### src/rtl/cpu_pkg.sv
// Shared CPU definitions: opcode encodings, instruction field layout, NOP and
// fetch FSM state encoding.
package cpu_pkg;

    localparam int OPC_W   = 3;
    localparam int REG_W   = 3;
    localparam int IMM_W   = 7;

    localparam int OPC_LSB = 13;
    localparam int RD_LSB  = 10;
    localparam int RS1_LSB = 7;
    localparam int RS2_LSB = 4;
    localparam int IMM_LSB = 0;

    localparam logic [OPC_W-1:0] OP_ADD  = 3'b000;
    localparam logic [OPC_W-1:0] OP_SUB  = 3'b001;
    localparam logic [OPC_W-1:0] OP_ADDI = 3'b010;
    localparam logic [OPC_W-1:0] OP_SUBI = 3'b011;
    localparam logic [1:0]       OP_BR_PFX = 2'b10;
    localparam logic [1:0]       OP_FP_PFX = 2'b11;

    localparam logic [15:0] NOP_INSTR = 16'h0000;

    localparam logic [1:0] ST_IDLE = 2'd0;
    localparam logic [1:0] ST_REQ  = 2'd1;
    localparam logic [1:0] ST_WAIT = 2'd2;
    localparam logic [1:0] ST_DONE = 2'd3;

    function automatic logic is_branch(input logic [OPC_W-1:0] op);
        return op[OPC_W-1:1] == OP_BR_PFX;
    endfunction

    function automatic logic is_fp(input logic [OPC_W-1:0] op);
        return op[OPC_W-1:1] == OP_FP_PFX;
    endfunction

    function automatic logic uses_imm(input logic [OPC_W-1:0] op);
        return (op == OP_ADDI) || (op == OP_SUBI);
    endfunction

endpackage

### src/rtl/instr_field_decode.sv
// Combinational split of an instruction word into opcode, register fields and
// a sign-extended immediate.
module instr_field_decode
    import cpu_pkg::*;
#(
    parameter int INSTR_W = 16,
    parameter int DATA_W  = 16
) (
    input  logic [INSTR_W-1:0] instr_i,
    output logic [OPC_W-1:0]   opcode_o,
    output logic [REG_W-1:0]   rd_o,
    output logic [REG_W-1:0]   rs1_o,
    output logic [REG_W-1:0]   rs2_o,
    output logic [DATA_W-1:0]  imm_o
);

    logic [IMM_W-1:0] imm7;

    // imm7 overlaps rs2; both views are always produced and the consumer picks.
    always_comb begin
        opcode_o = instr_i[OPC_LSB +: OPC_W];
        rd_o     = instr_i[RD_LSB  +: REG_W];
        rs1_o    = instr_i[RS1_LSB +: REG_W];
        rs2_o    = instr_i[RS2_LSB +: REG_W];
        imm7     = instr_i[IMM_LSB +: IMM_W];
        imm_o    = {{(DATA_W-IMM_W){imm7[IMM_W-1]}}, imm7};
    end

endmodule

### src/rtl/instr_fetch_unit.sv
// Instruction fetch: one outstanding read to word-wide instruction memory,
// single-entry instruction register, timeout and misalignment reporting.
module instr_fetch_unit
    import cpu_pkg::*;
#(
    parameter int PC_W    = 13,
    parameter int INSTR_W = 16,
    parameter int DATA_W  = 16,
    parameter int TIMEOUT = 15
) (
    input  logic               clk,
    input  logic               reset,
    input  logic [PC_W-1:0]    PC,
    input  logic               fetch_req,
    output logic               mem_req,
    output logic [PC_W-3:0]    mem_addr,
    input  logic [INSTR_W-1:0] mem_rdata,
    input  logic               mem_valid,
    output logic [OPC_W-1:0]   Opcode,
    output logic [REG_W-1:0]   rd,
    output logic [REG_W-1:0]   rs1,
    output logic [REG_W-1:0]   rs2,
    output logic [DATA_W-1:0]  imm,
    output logic               instr_valid,
    output logic               busy,
    output logic               fetch_err
);

    localparam int CNT_W = (TIMEOUT > 1) ? $clog2(TIMEOUT) : 1;
    localparam logic [CNT_W-1:0] CNT_LAST = CNT_W'(TIMEOUT - 1);

    logic [1:0]         state_q, state_d;
    logic [CNT_W-1:0]   cnt_q,   cnt_d;
    logic [PC_W-3:0]    addr_q,  addr_d;
    logic [INSTR_W-1:0] instr_q, instr_d;
    logic               err_q,   err_d;
    logic               misal_q, misal_d;

    // A misaligned fetch still passes through REQ (with the request
    // suppressed) so it reports two cycles after the strobe.
    always_comb begin
        state_d = state_q;
        cnt_d   = cnt_q;
        addr_d  = addr_q;
        instr_d = instr_q;
        err_d   = err_q;
        misal_d = misal_q;
        case (state_q)
            ST_IDLE: begin
                if (fetch_req) begin
                    addr_d  = PC[PC_W-1:2];
                    cnt_d   = '0;
                    state_d = ST_REQ;
                    if (PC[1:0] != 2'b00) begin
                        err_d   = 1'b1;
                        instr_d = INSTR_W'(NOP_INSTR);
                        misal_d = 1'b1;
                    end else begin
                        misal_d = 1'b0;
                    end
                end
            end
            ST_REQ: begin
                cnt_d   = '0;
                state_d = misal_q ? ST_DONE : ST_WAIT;
            end
            ST_WAIT: begin
                // Data arriving on the final wait cycle beats the timeout.
                if (mem_valid) begin
                    instr_d = mem_rdata;
                    state_d = ST_DONE;
                end else if (cnt_q == CNT_LAST) begin
                    err_d   = 1'b1;
                    instr_d = INSTR_W'(NOP_INSTR);
                    state_d = ST_DONE;
                end else begin
                    cnt_d = cnt_q + CNT_W'(1);
                end
            end
            ST_DONE: begin
                misal_d = 1'b0;
                state_d = ST_IDLE;
            end
            default: begin
                state_d = ST_IDLE;
            end
        endcase
    end

    always_ff @(posedge clk or negedge reset) begin
        if (!reset) begin
            state_q <= ST_IDLE;
            cnt_q   <= '0;
            addr_q  <= '0;
            instr_q <= '0;
            err_q   <= 1'b0;
            misal_q <= 1'b0;
        end else begin
            state_q <= state_d;
            cnt_q   <= cnt_d;
            addr_q  <= addr_d;
            instr_q <= instr_d;
            err_q   <= err_d;
            misal_q <= misal_d;
        end
    end

    assign mem_req     = (state_q == ST_REQ) && !misal_q;
    assign mem_addr    = addr_q;
    assign instr_valid = (state_q == ST_DONE);
    assign busy        = (state_q != ST_IDLE);
    assign fetch_err   = err_q;

    instr_field_decode #(
        .INSTR_W (INSTR_W),
        .DATA_W  (DATA_W)
    ) u_decode (
        .instr_i  (instr_q),
        .opcode_o (Opcode),
        .rd_o     (rd),
        .rs1_o    (rs1),
        .rs2_o    (rs2),
        .imm_o    (imm)
    );

endmodule

### config.mk
export PLATFORM = ihp-sg13g2
export DESIGN_NAME = instr_fetch_unit
export DESIGN_NICKNAME = d
export VERILOG_FILES = /design/src/rtl/cpu_pkg.sv /design/src/rtl/instr_field_decode.sv /design/src/rtl/instr_fetch_unit.sv
export SDC_FILE = /design/constraint.sdc
export NUM_CORES = 1
export LEC_CHECK = 0
export ABC_AREA = 0
export BUFFER_PORTS_ARGS = -buffer_cell sg13g2_buf_4
export CAP_MARGIN = 20
export CORE_UTILIZATION = 35
export DETAILED_ROUTE_END_ITERATION = 12
export PLACE_DENSITY = 0.67
export SLEW_MARGIN = 0
export SYNTH_ARGS = -nofsm -noshare
export SYNTH_HDL_FRONTEND = slang
export SYNTH_SLANG_ARGS = --single-unit
### constraint.sdc
create_clock -name clk -period 3.3 [get_ports clk]
set_clock_uncertainty 0.15 [all_clocks]
set_input_delay 0.495 -clock clk [delete_from_list [all_inputs] [get_ports clk]]
set_output_delay 0.495 -clock clk [all_outputs]
set_load 0.005 [all_outputs]
==> results.md, run 1 <==
* Post-synth cell types at 22
* Post-synth top area share at 59.7%
* All-Layer GR Usage at 5.31%
* Die X at 126 um
* First-pass GRT wire length at 9.01 mm
* Internal power at 1.32 mW
* Flops & latches, synth at 35
* DRC violations left at 0
* Die area at 0.0158 sq mm
* Register area share after synthesis at 59.7%
* Most common cell after layout, fill and taps aside: buf_4
* Seq pwr share at 54.1%
* Slew Viols, Final at 0
* NetSw at 0.382 mW
* CP arrival at 840 ps
* Vias at 1196
* Final WL at 5.78 mm
* Layout cell share with drive strength beyond 1 at 37.9%
* Crit Path Category: reg2out
* N_diodes at 0
* Clock buffer count from CTS at 9
* Cell Rows at 23
* CP endpoint kind: output pin
* Main area contributors after synthesis: dfrbpq_1 (60%), a21o_1 (8.4%), mux2_1 (8.2%)
* HP Start: fetch_err
* CTS tree: built
* Least-Margin Pin Slew at 356 ps
* Worst slack at placement at 1660 ps
* Post-layout minimum cycle time at 1480 ps
* Skew-Pair Late Insertion Delay at 220 ps
* Largest area contributor in the netlist: dfrbpq_1
* Hold-fix buffers, CTS at 0
* Starting Density at 36.6%
* Tapcells at 0
* Antenna violations before repair at 0
* Slowest CP cell: dfrbpq_1
* Crit-path max FO at 8
* HP Class: reg2reg
* Slew headroom at 85.8%
* Commonest cells after routing, fill and taps aside: buf_4 (84), dfrbpq_1 (35), a21o_1 (19)
* Final setup fails at 0
* Max incr delay on CP at 210 ps
* Status: completed
* Mapped Nets at 177
* H-tree depth at 3
* Fin nets at 257
* Critical Path Source: state_q[1]
* Largest net degree at the start of global routing at 9
* Top FF cell, synth: dfrbpq_1
* Final Worst Setup Slack at 1820 ps
* Pleak at 268 nW
* Sw Ratio at 22.5%
* CP required at 2650 ps
* Post-CTS setup repair buffer count at 0
* Mapped Cells at 144
* Startpoint types: flip-flop
* Post-route clock period utilization at 45.0%
* Routability cong. at 0.527
* R2R Path Start: state_q[0]
* IO buf count at 75
* Avg Cell Area, Syn at 19.9 sq um
* Comb power frac at 34.1%
* Crit-path cells: inv_1, nand2_1, nor2_1, buf_4
* Average wire per standard cell at 25.5 um
* GR Overflow Total at 0
* Initial DRC Count at 76
* Netlist Area Pre-Place at 0.00287 sq mm
* TritonCTS sink count at 35
* Peak supply drop at 2.51 mV
* Final design utilization at 51.5%
* Final Hold Viols at 0
* Antenna Nets Post-Route at 0
* Core area at 0.00785 sq mm
* Max Clock Freq at 674 MHz
* Clock network power share at 11.8%
* I/O pin total at 76
* P&R area growth vs syn at 40.8%
* Max-Cap Viols at 0
* Sum Neg Setup Slack at 0 ps
* Post-detail-place hpwl at 4.81 mm
* Pins over their fanout limit at 0
* Worst-path clk slew at 40 ps
* Root Buffer: buf_4
* Yosys warns at 1
* Number of global-route vias before repair at 1369
* Drt first pass iters at 4
* Via density at 5.27
* Pwr Density at 421 mW/mm^2
* RSZ-0062 raised after global routing: no
* CTS max path bufs at 2
* Die H at 126 um
* PostCTS Resize Cnt at 0
cells in the mapped netlist (all sizes together) (2+ instances only):
master   n
inv      5
nand3    3
nor2b    4
buf     17
and2    17
a21o    19
dfrbpq  35
nor2     9
mux2    13
nor3     2
nand2b   2
nand2    4
a21oi    5
o21ai    6
path summary, 6_finish.rpt:
path	slack, ps	cells after the start	endpoint
hold / removal	140	1	fetch_err
setup / recovery	1820	4	mem_req
setup reg to reg	1850	6	instr_q[12]
min in group asynchronous	320	1	mem_addr[8]
max in group asynchronous	2020	4	instr_q[8]
hold reg to reg	140	1	fetch_err
registers in the layout, summed over array words and instances, names as in the netlist:
register and cells:
state_q 2, cnt_q 4, mem_addr 11, fetch_err 1, misal_q 1, instr_q 16
critical path: cells and delay by family, from the launching register on:
family | cells | cell delay [ps]
AND/OR/NAND/NOR | 2 | 170
flip-flops | 1 | 210
buffers and inverters | 2 | 240
stage by stage:
| stage | hold WS (ps) | cell area, sq um | instances | power [mW] |
|---|---|---|---|---|
| final | 139 | 4040 | 227 | 1.70 |
| after floorplan | 123 | 2870 | 144 | 1.17 |
| after global placement | 130 | 3880 | 213 | 1.51 |
| after CTS | 143 | 4040 | 227 | 1.72 |
| after detailed placement | 131 | 3880 | 213 | 1.52 |
| after global routing | 164 | 4040 | 227 | 1.80 |
kinds of logic after synthesis:
group                  count (synthesis)  synth area share [%]
XOR/XNOR                               1                 0.506
AND/OR/NAND/NOR                       42                  12.9
flip-flops                            35                  59.7
buffers and inverters                 22                  6.38
multiplexers                          13                  8.22
AO/OA/AOI/OAI                         31                  12.3
power by group through the flow:
stage	Clock, mW	Sequential (mW)	Combinational, mW
2_1_floorplan	0	0.912	0.256
3_3_place_gp	0	0.933	0.579
3_5_place_dp	0	0.931	0.587
4_1_cts	0.208	0.925	0.590
5_1_grt	0.226	0.940	0.635
6_report	0.201	0.921	0.580
cell type report:
type	count	area, sq um
flip-flops and latches	35	1710
inverters	5	27.2
clock inverters	5	27.2
fillers	445	3800
repair buffers	86	1170
clock buffers	9	131
multi-input cells	87	973
metal layers:
metal | routed length (um) | vias to the layer above | global-route usage, %
Metal5 | 0 | - | 0
Metal1 | - | 666 | -
Metal3 | 3320 | 7 | 10.2
Metal2 | 2410 | 523 | 11.1
Metal4 | 51 | 0 | 0
(Power assumes the default switching activity.)
==> run 2, diff against run 1 <==
- clock period: 3.3 -> 1.5 ns (I/O delays scaled with it)
==> run 2 against run 1 <==
Against the previous run: largest power group unchanged; flip-flop and latch count unchanged; design area grew 0.36%; routed wire length grew 4.5%; utilization grew 0.19 points; global-route usage grew 0.33 points.
==> results.md, run 2 (synthesized netlist as in run 1, its figures left out) <==
* Worst-path clk slew at 40 ps
* Post-CTS setup repair buffer count at 0
* Initial DRC Count at 76
* Drt first pass iters at 4
* Final Worst Setup Slack at 216 ps
* Startpoint types: flip-flop
* Pleak at 269 nW
* IO buf count at 75
* Least-Margin Pin Slew at 211 ps
* Post-layout minimum cycle time at 1280 ps
* Top reg by flops: instr_q
* Slowest CP cell: dfrbpq_1
* Crit Path Category: reg2reg
* Die H at 126 um
* Final Hold Viols at 0
* CTS tree: built
* Pwr Density at 925 mW/mm^2
* Post-detail-place hpwl at 4.91 mm
* Final setup fails at 0
* GR Overflow Total at 0
* Crit-path cells: nand2b_2, a21o_1, o21ai_1, buf_1, a21o_1
* First-pass GRT wire length at 9.55 mm
* Status: completed
* Final WL at 6.05 mm
* RSZ-0062 raised after global routing: no
* CTS max path bufs at 2
* HP Class: in2reg
* Final Cell Area at 0.00406 sq mm
* WP buf/inv at 1
* Peak supply drop at 6.33 mV
* Core area at 0.00785 sq mm
* Routability cong. at 0.520
* Slew Viols, Final at 0
* H-tree depth at 3
* Fin nets at 259
* PostCTS Resize Cnt at 0
* Tapcells at 0
* Hold-fix buffers, CTS at 0
* Sum Neg Setup Slack at 0 ps
* Most used cell along the critical path: a21o_1
* CP required at 1450 ps
* Number of global-route vias before repair at 1383
* Starting Density at 36.6%
* Worst slack at placement at 224 ps
* Max incr delay on CP at 220 ps
* I/O pin total at 76
* Skew-Pair Late Insertion Delay at 220 ps
* Layout cell share with drive strength beyond 1 at 37.6%
* Antenna violations before repair at 0
* Die X at 126 um
* DRC violations left at 0
* Commonest cells after routing, fill and taps aside: buf_4 (84), dfrbpq_1 (35), a21o_1 (19)
* Die area at 0.0158 sq mm
* Clock buffer count from CTS at 9
* CP arrival at 1240 ps
* Max Clock Freq at 779 MHz
* Root Buffer: buf_4
* Slew headroom at 91.6%
* P&R area growth vs syn at 41.3%
* All-Layer GR Usage at 5.64%
* N_diodes at 0
* Pins over their fanout limit at 0
* Largest net degree at the start of global routing at 9
* Crit-path max FO at 8
* Number of flip-flops in the largest register at 16
* TritonCTS sink count at 35
* Cell Rows at 23
* Antenna Nets Post-Route at 0
* Most common cell after layout, fill and taps aside: buf_4
* Average wire per standard cell at 26.4 um
* CP endpoint kind: flip-flop
* Via density at 5.28
* Max-Cap Viols at 0
* Vias at 1208
* Post-DP Area at 0.00390 sq mm
* Post-route clock period utilization at 85.6%
* Family with the most delay on the worst path: compound AO/OA/AOI/OAI gates
==> run 2: cell types whose count changed in the layout (fill, tap and decap cells not counted) <==
cell	previous run	this run
buf_1	11	13
==> run 2: worst paths after layout <==
kind | from | end | slack (ps) | depth (start not counted)
worst max-delay path | state_q[0] | instr_q[2] | 220 | 5
worst min-delay path | PC[4] | mem_addr[2] | 40 | 2
worst max register to register | state_q[0] | instr_q[2] | 220 | 5
worst min register to register | fetch_err | fetch_err | 140 | 1
max in group asynchronous | reset | cnt_q[3] | 880 | 2
min in group asynchronous | reset | fetch_err | 190 | 2
==> run 2: cell type report <==
| class | instances | area, sq um |
|---|---|---|
| Multi-Input combinational cell | 87 | 973 |
| Fill cell | 445 | 3790 |
| Clock inverter | 5 | 27.2 |
| Inverter | 5 | 27.2 |
| Timing Repair Buffer | 88 | 1180 |
| Sequential cell | 35 | 1710 |
| Clock buffer | 9 | 131 |
==> run 2: metrics by stage <==
stage / power (mW) / instances / util [%] / hold WS, ps
6_report: 3.75 / 229 / 51.7 / 43.4
5_1_grt: 3.98 / 229 / 51.7 / 18.7
3_5_place_dp: 3.34 / 215 / 49.7 / 132
2_1_floorplan: 2.57 / 144 / - / 123
3_3_place_gp: 3.32 / 215 / 49.7 / 129
4_1_cts: 3.80 / 229 / 51.7 / 35.2
==> run 2: metal layers <==
| layer | share of wire, % | track usage [%] | wire [um] |
|---|---|---|---|
| Metal5 | 0 | 0 | 0 |
| Metal3 | 56 | 11.0 | 3410 |
| Metal4 | 0.17 | 0 | 10 |
| Metal2 | 43 | 11.6 | 2620 |
==> run 2: power breakdown <==
group	switching (mW)	internal (mW)
registers	0.180	1.84
clock network	0.217	0.229
logic	0.449	0.830
total	0.847	2.90
